## config.mk

```make
export PLATFORM = asap7
export DESIGN_NAME = neck_diff_calc_flat
export DESIGN_NICKNAME = d
export VERILOG_FILES = /design/src/rtl/neck_pkg.sv /design/src/rtl/neck_diff_calc_if.sv /design/src/rtl/neck_block_avg.sv /design/src/rtl/neck_diff_calc.sv /design/src/flat_wrapper.sv
export SDC_FILE = /design/constraint.sdc
export NUM_CORES = 1
export LEC_CHECK = 0
export BUFFER_PORTS_ARGS = -buffer_cell BUFx4_ASAP7_75t_R
export CAP_MARGIN = 15
export CORE_AREA = 2 2 15.4 25.5
export CORNER = WC
export CTS_CLUSTER_SIZE = 20
export DETAILED_ROUTE_END_ITERATION = 8
export DIE_AREA = 0 0 17.4 27.5
export SYNTH_ARGS = -nofsm -noshare
export SYNTH_HDL_FRONTEND = slang
export SYNTH_SLANG_ARGS = --single-unit
```

## constraint.sdc

```tcl
# times in ps, capacitances in fF
create_clock -name clk -period 2450 [get_ports clk]
set_input_delay 490 -clock clk [delete_from_list [all_inputs] [get_ports clk]]
set_output_delay 490 -clock clk [all_outputs]
set_load 10 [all_outputs]
```

## src/rtl/neck_pkg.sv

```systemverilog
// Shared types and saturation helper for the neck detector front end and judge stage.
package neck_pkg;
  localparam int NECK_DW = 13;
  localparam logic signed [NECK_DW-1:0] NECK_MAX = 13'sd4095;
  localparam logic signed [NECK_DW-1:0] NECK_MIN = -13'sd4096;

  typedef logic signed [NECK_DW-1:0] neck_word_t;

  typedef struct packed {
    neck_word_t avg;
    neck_word_t d1;
    neck_word_t d2;
    neck_word_t d3;
  } neck_res_t;

  function automatic neck_word_t neck_sat(input logic signed [NECK_DW:0] x);
    if (x > 14'sd4095) return NECK_MAX;
    else if (x < -14'sd4096) return NECK_MIN;
    else return x[NECK_DW-1:0];
  endfunction
endpackage

```

## src/rtl/neck_diff_calc_if.sv

```systemverilog
// ADC sample input and conditioned-result output bundle of the neck front end.
interface neck_diff_calc_if;
  import neck_pkg::*;
  logic       adc_valid;
  logic [11:0] adc_raw;
  neck_word_t adc_data;
  neck_word_t first_order_data;
  neck_word_t second_order_data;
  neck_word_t third_order_data;
  logic       en_judge;

  modport master (
    output adc_valid, adc_raw,
    input  adc_data, first_order_data, second_order_data, third_order_data, en_judge
  );
  modport slave (
    input  adc_valid, adc_raw,
    output adc_data, first_order_data, second_order_data, third_order_data, en_judge
  );
endinterface

```

## src/rtl/neck_block_avg.sv

```systemverilog
// Block averager: sums 2^AVG_LOG2 accepted samples and emits the truncated mean with a strobe.
module neck_block_avg #(
  parameter int AVG_LOG2 = 2
) (
  input  logic        clk,
  input  logic        rst_n,
  input  logic        adc_valid,
  input  logic [11:0] adc_raw,
  output logic [11:0] avg,
  output logic        avg_stb
);
  localparam int SW = 12 + AVG_LOG2;
  localparam int CW = (AVG_LOG2 > 0) ? AVG_LOG2 : 1;

  logic [SW-1:0] sum, sum_nxt;
  logic [CW-1:0] cnt;
  logic          last;

  // The final sample is folded in combinationally so the sum register can restart at once.
  assign sum_nxt = sum + SW'(adc_raw);
  assign last    = (AVG_LOG2 == 0) || (cnt == CW'((1 << AVG_LOG2) - 1));

  always_ff @(posedge clk) begin
    if (!rst_n) begin
      sum     <= '0;
      cnt     <= '0;
      avg     <= '0;
      avg_stb <= 1'b0;
    end else begin
      avg_stb <= 1'b0;
      if (adc_valid) begin
        if (last) begin
          sum     <= '0;
          cnt     <= '0;
          avg     <= sum_nxt[SW-1:AVG_LOG2];
          avg_stb <= 1'b1;
        end else begin
          sum <= sum_nxt;
          cnt <= cnt + 1'b1;
        end
      end
    end
  end
endmodule

```

## src/rtl/neck_diff_calc.sv

```systemverilog
// Neck detector front end: block average plus saturated 1st/2nd/3rd-order differences.
module neck_diff_calc
  import neck_pkg::*;
#(
  parameter int AVG_LOG2 = 2
) (
  input logic             clk,
  input logic             rst_n,
  neck_diff_calc_if.slave bus
);
  logic [11:0] avg, avg_prev;
  logic        avg_stb;
  neck_word_t  d1s, d2s, d3s, d1_prev, d2_prev;
  neck_res_t   res_q;
  logic        res_vld;
  logic [1:0]  warm;

  neck_block_avg #(.AVG_LOG2(AVG_LOG2)) u_avg (
    .clk       (clk),
    .rst_n     (rst_n),
    .adc_valid (bus.adc_valid),
    .adc_raw   (bus.adc_raw),
    .avg       (avg),
    .avg_stb   (avg_stb)
  );

  // Chained differences; each stage consumes the saturated result of the previous one.
  always_comb begin
    d1s = neck_sat($signed({2'b00, avg}) - $signed({2'b00, avg_prev}));
    d2s = neck_sat($signed({d1s[12], d1s}) - $signed({d1_prev[12], d1_prev}));
    d3s = neck_sat($signed({d2s[12], d2s}) - $signed({d2_prev[12], d2_prev}));
  end

  always_ff @(posedge clk) begin
    if (!rst_n) begin
      avg_prev              <= '0;
      d1_prev               <= '0;
      d2_prev               <= '0;
      warm                  <= '0;
      res_q                 <= '0;
      res_vld               <= 1'b0;
      bus.adc_data          <= '0;
      bus.first_order_data  <= '0;
      bus.second_order_data <= '0;
      bus.third_order_data  <= '0;
      bus.en_judge          <= 1'b0;
    end else begin
      res_vld      <= 1'b0;
      bus.en_judge <= 1'b0;
      if (avg_stb) begin
        avg_prev <= avg;
        d1_prev  <= d1s;
        d2_prev  <= d2s;
        res_q    <= '{avg: {1'b0, avg}, d1: d1s, d2: d2s, d3: d3s};
        // The first three blocks only prime the histories.
        if (warm != 2'd3) warm <= warm + 2'd1;
        else              res_vld <= 1'b1;
      end
      if (res_vld) begin
        bus.adc_data          <= res_q.avg;
        bus.first_order_data  <= res_q.d1;
        bus.second_order_data <= res_q.d2;
        bus.third_order_data  <= res_q.d3;
        bus.en_judge          <= 1'b1;
      end
    end
  end
endmodule

```

## src/flat_wrapper.sv

```systemverilog
// flat-port wrapper written by rule: the top's interface ports become plain ports
module neck_diff_calc_flat import neck_pkg::*;
#(
  parameter int AVG_LOG2 = 2
)
  (clk, rst_n, bus_adc_valid, bus_adc_raw, bus_adc_data, bus_first_order_data, bus_second_order_data, bus_third_order_data, bus_en_judge);
  neck_diff_calc_if bus_i ();
  input logic clk;
  input logic rst_n;
  input wire logic [$bits(bus_i.adc_valid)-1:0] bus_adc_valid;
  input wire logic [$bits(bus_i.adc_raw)-1:0] bus_adc_raw;
  output wire logic [$bits(bus_i.adc_data)-1:0] bus_adc_data;
  output wire logic [$bits(bus_i.first_order_data)-1:0] bus_first_order_data;
  output wire logic [$bits(bus_i.second_order_data)-1:0] bus_second_order_data;
  output wire logic [$bits(bus_i.third_order_data)-1:0] bus_third_order_data;
  output wire logic [$bits(bus_i.en_judge)-1:0] bus_en_judge;
  assign bus_i.adc_valid = bus_adc_valid;
  assign bus_i.adc_raw = bus_adc_raw;
  assign bus_adc_data = bus_i.adc_data;
  assign bus_first_order_data = bus_i.first_order_data;
  assign bus_second_order_data = bus_i.second_order_data;
  assign bus_third_order_data = bus_i.third_order_data;
  assign bus_en_judge = bus_i.en_judge;
  neck_diff_calc #(.AVG_LOG2(AVG_LOG2)) u_core (.clk(clk), .rst_n(rst_n), .bus(bus_i));
endmodule
```

==> flow_metrics.tcl, run 1 <==
set metrics [dict create \
    die_w_um 17.4 \
    synth_comb_area_leader "compound AO/OA/AOI/OAI gates" \
    peakVddDrop_mv 0.544 \
    max_cap_viol_count 0 \
    core_um2 310 \
    drive_above_1_share_pct 39.2 \
    synth_nets 1147 \
    crit_path_max_incr_delay_ps 170 \
    required_ps 2536 \
    grt_usage_pct 7.22 \
    post_cts_resize_count 0 \
    ys_types 46 \
    ys_seq_area_share_pct 28.6 \
    finalPower_uw 189 \
    tightestPinTransition_ps 255 \
    fillCellCount 1591 \
    cts_sinks 135 \
    cts_hold_buffers 0 \
    multi_input_area_um2 79.8 \
    yosysWarnings 1 \
    io_buffer_count 66 \
    synth_area_um2 138 \
    yosys.area_share.simple_pct 20.8 \
    leakagePower_nw 2130 \
    ios 68 \
    hold_violations 0 \
    rows 86 \
    gp_congestion 0.616 \
    die_height_um 27.5 \
    place_ws_ps 316 \
    slew_headroom_pct 20.3 \
    path_max_fanout 12 \
    drt-total-wl_um 2850 \
    crit_type "reg2reg" \
    status "finished, final reports clean" \
    via_per_inst 7.20 \
    synth_compound_area_share_pct 25.2 \
    synth_top_area_share_pct 28.6 \
    tritoncts.num_buffers 17 \
    cts_buffer_depth 2 \
    clk_latency_ps 122 \
    drcViolationCount 0 \
    cp-start-kind "flop" \
    finalSetupTns_ps 0 \
    final_nets 1078 \
    cts_root_buffer "BUFx8" \
    grt_pass1_vias 8120 \
    h-tree-depth 4 \
    dieArea_um2 479 \
    r2r_start "u_core.u_avg.avg[0]$_SDFFE_PN0P_" \
    routedWlPerCell_um 2.31 \
    syn_inst 1118 \
    timing.final.ws_setup_ps 306 \
    drt_pass1_iterations 4 \
    num_antenna_cells 0 \
    syn_avg_cell_area_um2 0.123 \
    path_common_cell "FAx1" \
    register_area_um2 39.4 \
    dr.first_iter.drc_count 238 \
    min_period_ps 2144 \
    post-cts-setup-buffers 0 \
    synth-adder-area-share_pct 4.74 \
    crit_arrival_ps 2230 \
    synthTopCellsByArea "DFFHQNx1 (29%), NAND2x1 (9.3%), OA211x2 (9.1%), BUFx2 (7.5%), XNOR2x2 (5.5%)" \
    clk_pin_slew_worst_paths_ps 19 \
    slew_viol_final 0 \
    power_density_nw_per_um2 1300 \
    final_cells 1232 \
    timing.final.crit_share_pct 87.5 \
    endpoint_kind "flop" \
    rrSetupSlack_ps 306 \
    dp_cells 1202 \
    worstHoldStart "u_core.warm[1]$_SDFFE_PN0P_" \
    fmax_ghz 0.466 \
    grt_pass1_wl_um 4360 \
    hp-class "reg2reg" \
    vias 8868 \
    skew_ps 17.5 \
    grt-ovfl-total 0 \
    synth_xor_area_share_pct 7.24 \
    grt_max_degree 78 \
    area_delta_synth_final_pct 5.41 \
    cts_tree "built" \
    yosys.area.top_type "DFFHQNx1" \
    crit_slowest_cell "FAx1" \
    rsz0062_at_grt "no" \
    initial_utilization_pct 44.5 \
    ys_seq_elements 135 \
    cp-startpoint "u_core.u_avg.avg[0]$_SDFFE_PN0P_" \
    finalSetupViolCount 0 \
    detail-route-antenna-nets 0 \
    dp_hpwl_um 2270 \
]
[where the power goes]
group	internal [mW]	switching (mW)	leakage (nW)
registers	0.0531	0.00102	344
logic	0.0280	0.0293	1620
clock network	0.0508	0.0243	167
[registers in the layout (all words and copies together), names as in the netlist, 12 cells and up]
register                      cells
u_core.bus.adc_data              12
u_core.u_avg.sum                 14
u_core.bus.first_order_data      13
u_core.d2_prev                   13
u_core.res_q                     13
u_core.bus.second_order_data     13
u_core.avg_prev                  12
u_core.u_avg.avg                 12
u_core.d1_prev                   13
u_core.bus.third_order_data      13
[synthesized netlist by cell type, drive strengths merged]
master	instances
BUF	161
NAND2	146
DFFHQN	135
INV	128
OA211	108
AND2	53
XNOR2	48
AO21	32
AND3	30
MAJ	28
OAI22	23
OA21	21
AND4	19
OR3	18
NOR2	16
AO221	15
OR2	15
FA	14
XOR2	14
OAI21	11
AO22	10
OR4	10
AOI21	9
AOI211	7
AO211	6
AO31	6
AO32	6
AND5	4
AOI221	4
AOI22	4
NAND3	4
OA31	4
AO33	2
OA33	2
AO222	1
NOR3	1
OA22	1
OR5	1
TIELO	1
[critical path, delay by kind of cell, from the launching register on]
kind | cells | cell delay [ps]
AOI/OAI and AO/OA | 11 | 598
adders and majority gates | 11 | 726
buffers and inverters | 5 | 259
DFF | 1 | 103
and+or+nand+nor | 8 | 422
[layout make-up]
cell class	instances	area share (%)
repair buffers	73	5.00
multi-input cells	693	55.0
clock inverters	5	0.492
clock buffers	25	5.02
well taps	172	3.45
tie cells	1	0.0301
flip-flops and latches	135	27.2
inverters	128	3.88
[placed cells by master (no fill, tap or decap), types with 18 or more instances in the layout]
cell type	n
NAND2x1	146
AND3x1	30
XNOR2x2	47
INVx1	126
OA21x2	21
MAJx2	28
AND2x2	53
AND4x1	19
AO21x1	32
OR3x1	18
OAI22x1	23
BUFx4	66
OA211x2	108
DFFHQNx1	133
[per-stage QoR]
| step | area [µm²] | utilization [%] | hold WS [ps] |
|---|---|---|---|
| finish | 145 | 46.9 | 79.7 |
| global route | 145 | 46.9 | 84.4 |
| CTS | 145 | 46.9 | 81.6 |
| detailed placement | 137 | 44.3 | 81.4 |
| global placement | 137 | 44.3 | 78.9 |
| floorplan | 138 | - | 75.5 |
[logic make-up after synthesis]
kind of cell	Yosys count
flops	135
other cells	1
compound gates	272
fa+ha+maj	42
xor+xnor	62
buf+inv	289
simple gates	317
[per-layer routing]
metal	global-route usage (%)	part of all wire, %	wire [µm]
M7	0	0	0
M6	0	0	0
M5	2.59	3.6	102
M4	1.86	4.6	131
M3	17.6	59	1680
M2	12.4	33	935
[path summary, 6_finish.rpt]
kind,endpoint,cells after the start
worst min-delay path,u_core.warm[0]$_SDFFE_PN0P_,1
worst max-delay path,u_core.res_q[1]$_SDFFE_PN0P_,35
worst max register to register,u_core.res_q[1]$_SDFFE_PN0P_,35
worst min register to register,u_core.warm[0]$_SDFFE_PN0P_,1
No activity file was read; power rests on OpenSTA's default activity.
==> run 2: changes to the inputs <==
--- a/config.mk
+++ b/config.mk
@@ -7,11 +7,11 @@
 export LEC_CHECK = 0
 export BUFFER_PORTS_ARGS = -buffer_cell BUFx4_ASAP7_75t_R
 export CAP_MARGIN = 15
-export CORE_AREA = 2 2 15.4 25.5
+export CORE_AREA = 2 2 19.6 19.8
 export CORNER = WC
 export CTS_CLUSTER_SIZE = 20
 export DETAILED_ROUTE_END_ITERATION = 8
-export DIE_AREA = 0 0 17.4 27.5
+export DIE_AREA = 0 0 21.6 21.8
 export SYNTH_ARGS = -nofsm -noshare
 export SYNTH_HDL_FRONTEND = slang
 export SYNTH_SLANG_ARGS = --single-unit
==> run 2 against run 1 <==
  * Utilization is 0.31 points lower
  * Global-route usage decreased by 0.25 points
  * Sequential power hardly changed
  * Via count up 1.2%
  * Wire length is 4.7% lower
  * Sequential share of layout area up 0.42 points
  * Sequential cell count stayed put
==> flow_metrics.tcl, run 2 (synthesis gave the netlist of run 1 again) <==
set metrics [dict create \
    rows 65 \
    required_ps 2551 \
    r2r_end "u_core.res_q[1]$_SDFFE_PN0P_" \
    crit_arrival_ps 2283 \
    timing.final.ws_setup_ps 267 \
    cts_sinks 135 \
    crit_family "adder cells" \
    drt_pass1_iterations 4 \
    dr.first_iter.drc_count 280 \
    post-cts-setup-buffers 0 \
    crit_type "reg2reg" \
    mostFrequentLayoutCells "NAND2x1 (146), DFFHQNx1 (133), INVx1 (126), OA211x2 (108), BUFx4 (67)" \
    peakVddDrop_mv 0.380 \
    largest_reg_flops 14 \
    registers.top_by_ff_count "u_core.u_avg.sum" \
    via_per_inst 7.53 \
    initial_utilization_pct 44.9 \
    grt_util_m2_pct 15.9 \
    grt-ovfl-total 0 \
    grt_max_degree 74 \
    m3_usage_pct 14.6 \
    place_ws_ps 283 \
    hold_violations 0 \
    crit_path_max_incr_delay_ps 148 \
    vias 8974 \
    cp-start-kind "flop" \
    cts_tree "built" \
    cts_buffer_depth 2 \
    rrSetupSlack_ps 267 \
    slew_viol_final 0 \
    path_buf_inv 6 \
    p_seq_share_pct 32.3 \
    cts_root_buffer "BUFx4" \
    dp_hpwl_um 2070 \
    cts_hold_buffers 0 \
    dieArea_um2 471 \
    clk_latency_ps 127 \
    grt_use_m4_pct 1.70 \
    io_buffer_count 66 \
    endpoint_kind "flop" \
    grt_usage_pct 6.98 \
    detail-route-antenna-nets 0 \
    drt-total-wl_um 2720 \
    final_nets 1077 \
    min_period_ps 2183 \
    tritoncts.num_buffers 17 \
    die_height_um 21.8 \
    area_delta_synth_final_pct 3.82 \
    ios 68 \
    gp_congestion 0.579 \
    core_um2 307 \
    top_usage_layer "M2" \
    routedWlPerCell_um 2.28 \
    status "finished, final reports clean" \
    switching_power_uw 57.5 \
    power_density_nw_per_um2 1170 \
    final_cells 1191 \
    fmax_ghz 0.458 \
    crit_slowest_cell "FAx1" \
    leakagePower_nw 2060 \
    worstHoldStart "u_core.warm[1]$_SDFFE_PN0P_" \
    h-tree-depth 4 \
    finalSetupTns_ps 0 \
    tightestPinTransition_ps 263 \
    drcViolationCount 0 \
    post_cts_resize_count 0 \
    path_common_cell "FAx1" \
    power.share.clock_pct 32.5 \
    ff2ff_path_depth 36 \
    slew_headroom_pct 17.8 \
    hp-class "reg2reg" \
    dp_cells 1159 \
    max_cap_viol_count 0 \
    crit_cells 36 \
    final_common_cell "NAND2x1" \
    path_max_fanout 19 \
    clk_pin_slew_worst_paths_ps 29 \
    grt_pass1_wl_um 4240 \
    swShare_pct 34.3 \
    p_comb_share_pct 35.1 \
    r2r_start "u_core.u_avg.avg[0]$_SDFFE_PN0P_" \
    wirelength_m2_um 1120 \
    rsz0062_at_grt "no" \
    min_delay_path_depth 1 \
    p_int_uw 108 \
    wl_m3_um 1390 \
    num_antenna_cells 0 \
    worstHoldEndpoint "u_core.warm[0]$_SDFFE_PN0P_" \
    skew_ps 10.9 \
    wl_m4_um 156 \
    timing.final.crit_share_pct 89.1 \
    die_w_um 21.6 \
    finalSetupViolCount 0 \
    drive_above_1_share_pct 39.3 \
    grt_pass1_vias 8049 \
]
[run 2: how the worst max path moves through the flow]
| stage | start | endpoint |
|---|---|---|
| floorplan | u_core.u_avg.avg[0]$_SDFFE_PN0P_ | u_core.res_q[4]$_SDFFE_PN0P_ |
| global placement | u_core.u_avg.avg[0]$_SDFFE_PN0P_ | u_core.res_q[1]$_SDFFE_PN0P_ |
| detailed placement | u_core.u_avg.avg[0]$_SDFFE_PN0P_ | u_core.res_q[1]$_SDFFE_PN0P_ |
| CTS | u_core.u_avg.avg[0]$_SDFFE_PN0P_ | u_core.res_q[1]$_SDFFE_PN0P_ |
| global route | u_core.u_avg.avg[0]$_SDFFE_PN0P_ | u_core.res_q[1]$_SDFFE_PN0P_ |
| finish | u_core.u_avg.avg[0]$_SDFFE_PN0P_ | u_core.res_q[1]$_SDFFE_PN0P_ |
[run 2: worst reg2reg max path, delay by kind of cell (launching register included)]
kind            cells  stage delay [ps]
compound gates     11              600
fa+ha+maj          11              704
buf+inv             6              330
flops               1              107
simple gates        8              418
[run 2: metal layers]
layer / part of all wire (%) / vias to the layer above
M1: - / 3565
M2: 41 / 5031
M3: 51 / 324
M4: 5.7 / 54
M5: 1.7 / 0
M6: 0 / 0
M7: 0 / -
[run 2: cell type report]
type                            instances  area, µm²
Sequential cell                       135       39.4
Fill cell                            1609        164
Tap cell                              130       3.79
Clock buffer                           18       3.48
Clock inverter                         14       3.63
Inverter                              128       5.63
Tie cell                                1     0.0437
Multi-Input combinational cell        693       79.8
Timing Repair Buffer                   72       7.19
[run 2: through the flow]
| stage | cell area [µm²] | power [mW] | utilization, % | hold WS (ps) |
|---|---|---|---|---|
| 2_1_floorplan | 138 | 0.109 | - | 75.5 |
| 3_3_place_gp | 136 | 0.114 | 44.3 | 80.7 |
| 3_5_place_dp | 136 | 0.115 | 44.3 | 77.8 |
| 4_1_cts | 143 | 0.168 | 46.6 | 75.4 |
| 5_1_grt | 143 | 0.172 | 46.6 | 76.9 |
| 6_report | 143 | 0.167 | 46.6 | 74.6 |
[run 2: power groups by stage]
stage	combinational [mW]	clock, mW	sequential [mW]
final	0.0588	0.0544	0.0541
after global routing	0.0612	0.0570	0.0541
after CTS	0.0588	0.0553	0.0541
after detailed placement	0.0586	0	0.0560
after global placement	0.0585	0	0.0560
after floorplan	0.0532	0	0.0557
==> run 3: changes to the inputs <==
--- a/config.mk
+++ b/config.mk
@@ -12,6 +12,7 @@
 export CTS_CLUSTER_SIZE = 20
 export DETAILED_ROUTE_END_ITERATION = 8
 export DIE_AREA = 0 0 21.6 21.8
+export RECOVER_POWER = 25
 export SYNTH_ARGS = -nofsm -noshare
 export SYNTH_HDL_FRONTEND = slang
 export SYNTH_SLANG_ARGS = --single-unit
==> run 3 against run 2 <==
  * The flow now finishes with violations (slew limit)
  * Register-to-register slack about the same
  * Hold slack hardly changed
  * Via count stayed put
  * Cell area hardly changed
  * Utilization hardly changed
  * Clock power about the same
  * Final cell count unchanged
  * Die area unchanged
  * Critical path depth did not move
  * Sequential cell count stayed put
  * First-iteration DRC count unchanged
  * Critical path type unchanged
  * Wire length did not move
==> flow_metrics.tcl, run 3 (synthesis gave the netlist of run 1 again) <==
set metrics [dict create \
    leakagePower_nw 2060 \
    rrSetupSlack_ps 267 \
    routedWlPerCell_um 2.28 \
    largest_reg_flops 14 \
    finalSetupViolCount 0 \
    swShare_pct 34.3 \
    dieArea_um2 471 \
    ios 68 \
    grt_pass1_vias 8049 \
    io_buffer_count 66 \
    top_usage_layer "M2" \
    grt-ovfl-total 0 \
    peakVddDrop_mv 0.380 \
    grt_max_degree 74 \
    final_util_pct 46.6 \
    dp_hpwl_um 2070 \
    dr.first_iter.drc_count 280 \
    core_um2 307 \
    violations "slew limit" \
    area_delta_synth_final_pct 3.80 \
    max_cap_viol_count 0 \
    endpoint_kind "flop" \
    skew_ps 10.9 \
    crit_type "reg2reg" \
    vias 8974 \
    rsz0062_at_grt "no" \
    cts_sinks 135 \
    cts_hold_buffers 0 \
    gp_congestion 0.579 \
    grt_usage_pct 6.98 \
    min_period_ps 2183 \
    cp-start-kind "flop" \
    p_seq_share_pct 32.3 \
    cts_root_buffer "BUFx4" \
    grt_pass1_wl_um 4240 \
    final_common_cell "NAND2x1" \
    m3_usage_pct 14.6 \
    grt_util_m2_pct 15.9 \
    hold_violations 0 \
    p_comb_share_pct 35.2 \
    drt-total-wl_um 2720 \
    clk_latency_ps 127 \
    required_ps 2551 \
    h-tree-depth 4 \
    initial_utilization_pct 44.9 \
    status "complete, but fails checks" \
    cts_tree "built" \
    cts_buffer_depth 2 \
    die_w_um 21.6 \
    tritoncts.num_buffers 17 \
    drt_pass1_iterations 4 \
    path_common_cell "FAx1" \
    power.share.clock_pct 32.5 \
    power_density_nw_per_um2 1170 \
    final_nets 1077 \
    slew_headroom_pct -11.6 \
    p_int_uw 108 \
    fmax_ghz 0.458 \
    via_per_inst 7.53 \
    num_antenna_cells 0 \
    die_height_um 21.8 \
    detail-route-antenna-nets 0 \
    finalSetupTns_ps 0 \
    mostFrequentLayoutCells "NAND2x1 (146), DFFHQNx1 (133), INVx1 (126), OA211x2 (108), BUFx4 (66)" \
    crit_arrival_ps 2283 \
    post-cts-setup-buffers 0 \
    registers.top_by_ff_count "u_core.u_avg.sum" \
    grt_use_m4_pct 1.70 \
    rows 65 \
    switching_power_uw 57.5 \
    drive_above_1_share_pct 39.3 \
    path_max_fanout 19 \
    slew_viol_final 74 \
    place_area_um2 136 \
    tightestPinTransition_ps 357 \
    crit_path_max_incr_delay_ps 148 \
    clk_pin_slew_worst_paths_ps 29 \
    timing.final.crit_share_pct 89.1 \
    post_cts_resize_count 0 \
    hp-class "reg2reg" \
    drcViolationCount 0 \
    crit_slowest_cell "FAx1" \
    fin_area_um2 143 \
]
run 3: changes by cell type in the layout (fill, tap and decap cells not counted):
cell   delta
BUFx2     +1
BUFx4     -1
run 3: per-stage QoR:
stage	std cells	worst slack (ps)	hold WS (ps)	power, mW
final	1191	267	74.6	0.167
after global routing	1191	174	77.0	0.172
after floorplan	1118	518	75.5	0.109
after detailed placement	1159	283	77.8	0.115
after CTS	1191	275	75.4	0.168
after global placement	1159	319	80.7	0.114
run 3: path summary, 6_finish.rpt:
kind / start / endpoint / cells after the start
worst min register to register: u_core.warm[1]$_SDFFE_PN0P_ / u_core.warm[0]$_SDFFE_PN0P_ / 1
worst min-delay path: u_core.warm[1]$_SDFFE_PN0P_ / u_core.warm[0]$_SDFFE_PN0P_ / 1
worst max-delay path: u_core.u_avg.avg[0]$_SDFFE_PN0P_ / u_core.res_q[1]$_SDFFE_PN0P_ / 36
worst max register to register: u_core.u_avg.avg[0]$_SDFFE_PN0P_ / u_core.res_q[1]$_SDFFE_PN0P_ / 36
run 3: critical path: cells and delay by family (launching register included):
family,cells,cell delay (ps)
AO/OA/AOI/OAI,11,596
flip-flops,1,107
AND/OR/NAND/NOR,8,415
adder cells (fa/ha/maj),11,702
buffers and inverters,6,329
run 3: routing by layer:
layer  up-vias  wire length [µm]
M5           0                47
M3         324              1390
M1        3565                 -
M6           0                 0
M2        5031              1120
M4          54               156
M7           -                 0
run 3: layout make-up:
cell class / instances / area (µm²)
fillers: 1609 / 164
multi-input cells: 693 / 79.8
flip-flops and latches: 135 / 39.4
repair buffers: 72 / 7.16
inverters: 128 / 5.63
well taps: 130 / 3.79
clock inverters: 14 / 3.63
clock buffers: 18 / 3.48
tie cells: 1 / 0.0437
run 3: power groups by stage:
| stage | Combinational (mW) | Sequential, mW | Clock [mW] |
|---|---|---|---|
| floorplan | 0.0532 | 0.0557 | 0 |
| global placement | 0.0585 | 0.0560 | 0 |
| detailed placement | 0.0586 | 0.0560 | 0 |
| CTS | 0.0588 | 0.0541 | 0.0553 |
| global route | 0.0612 | 0.0541 | 0.0570 |
| finish | 0.0588 | 0.0541 | 0.0544 |
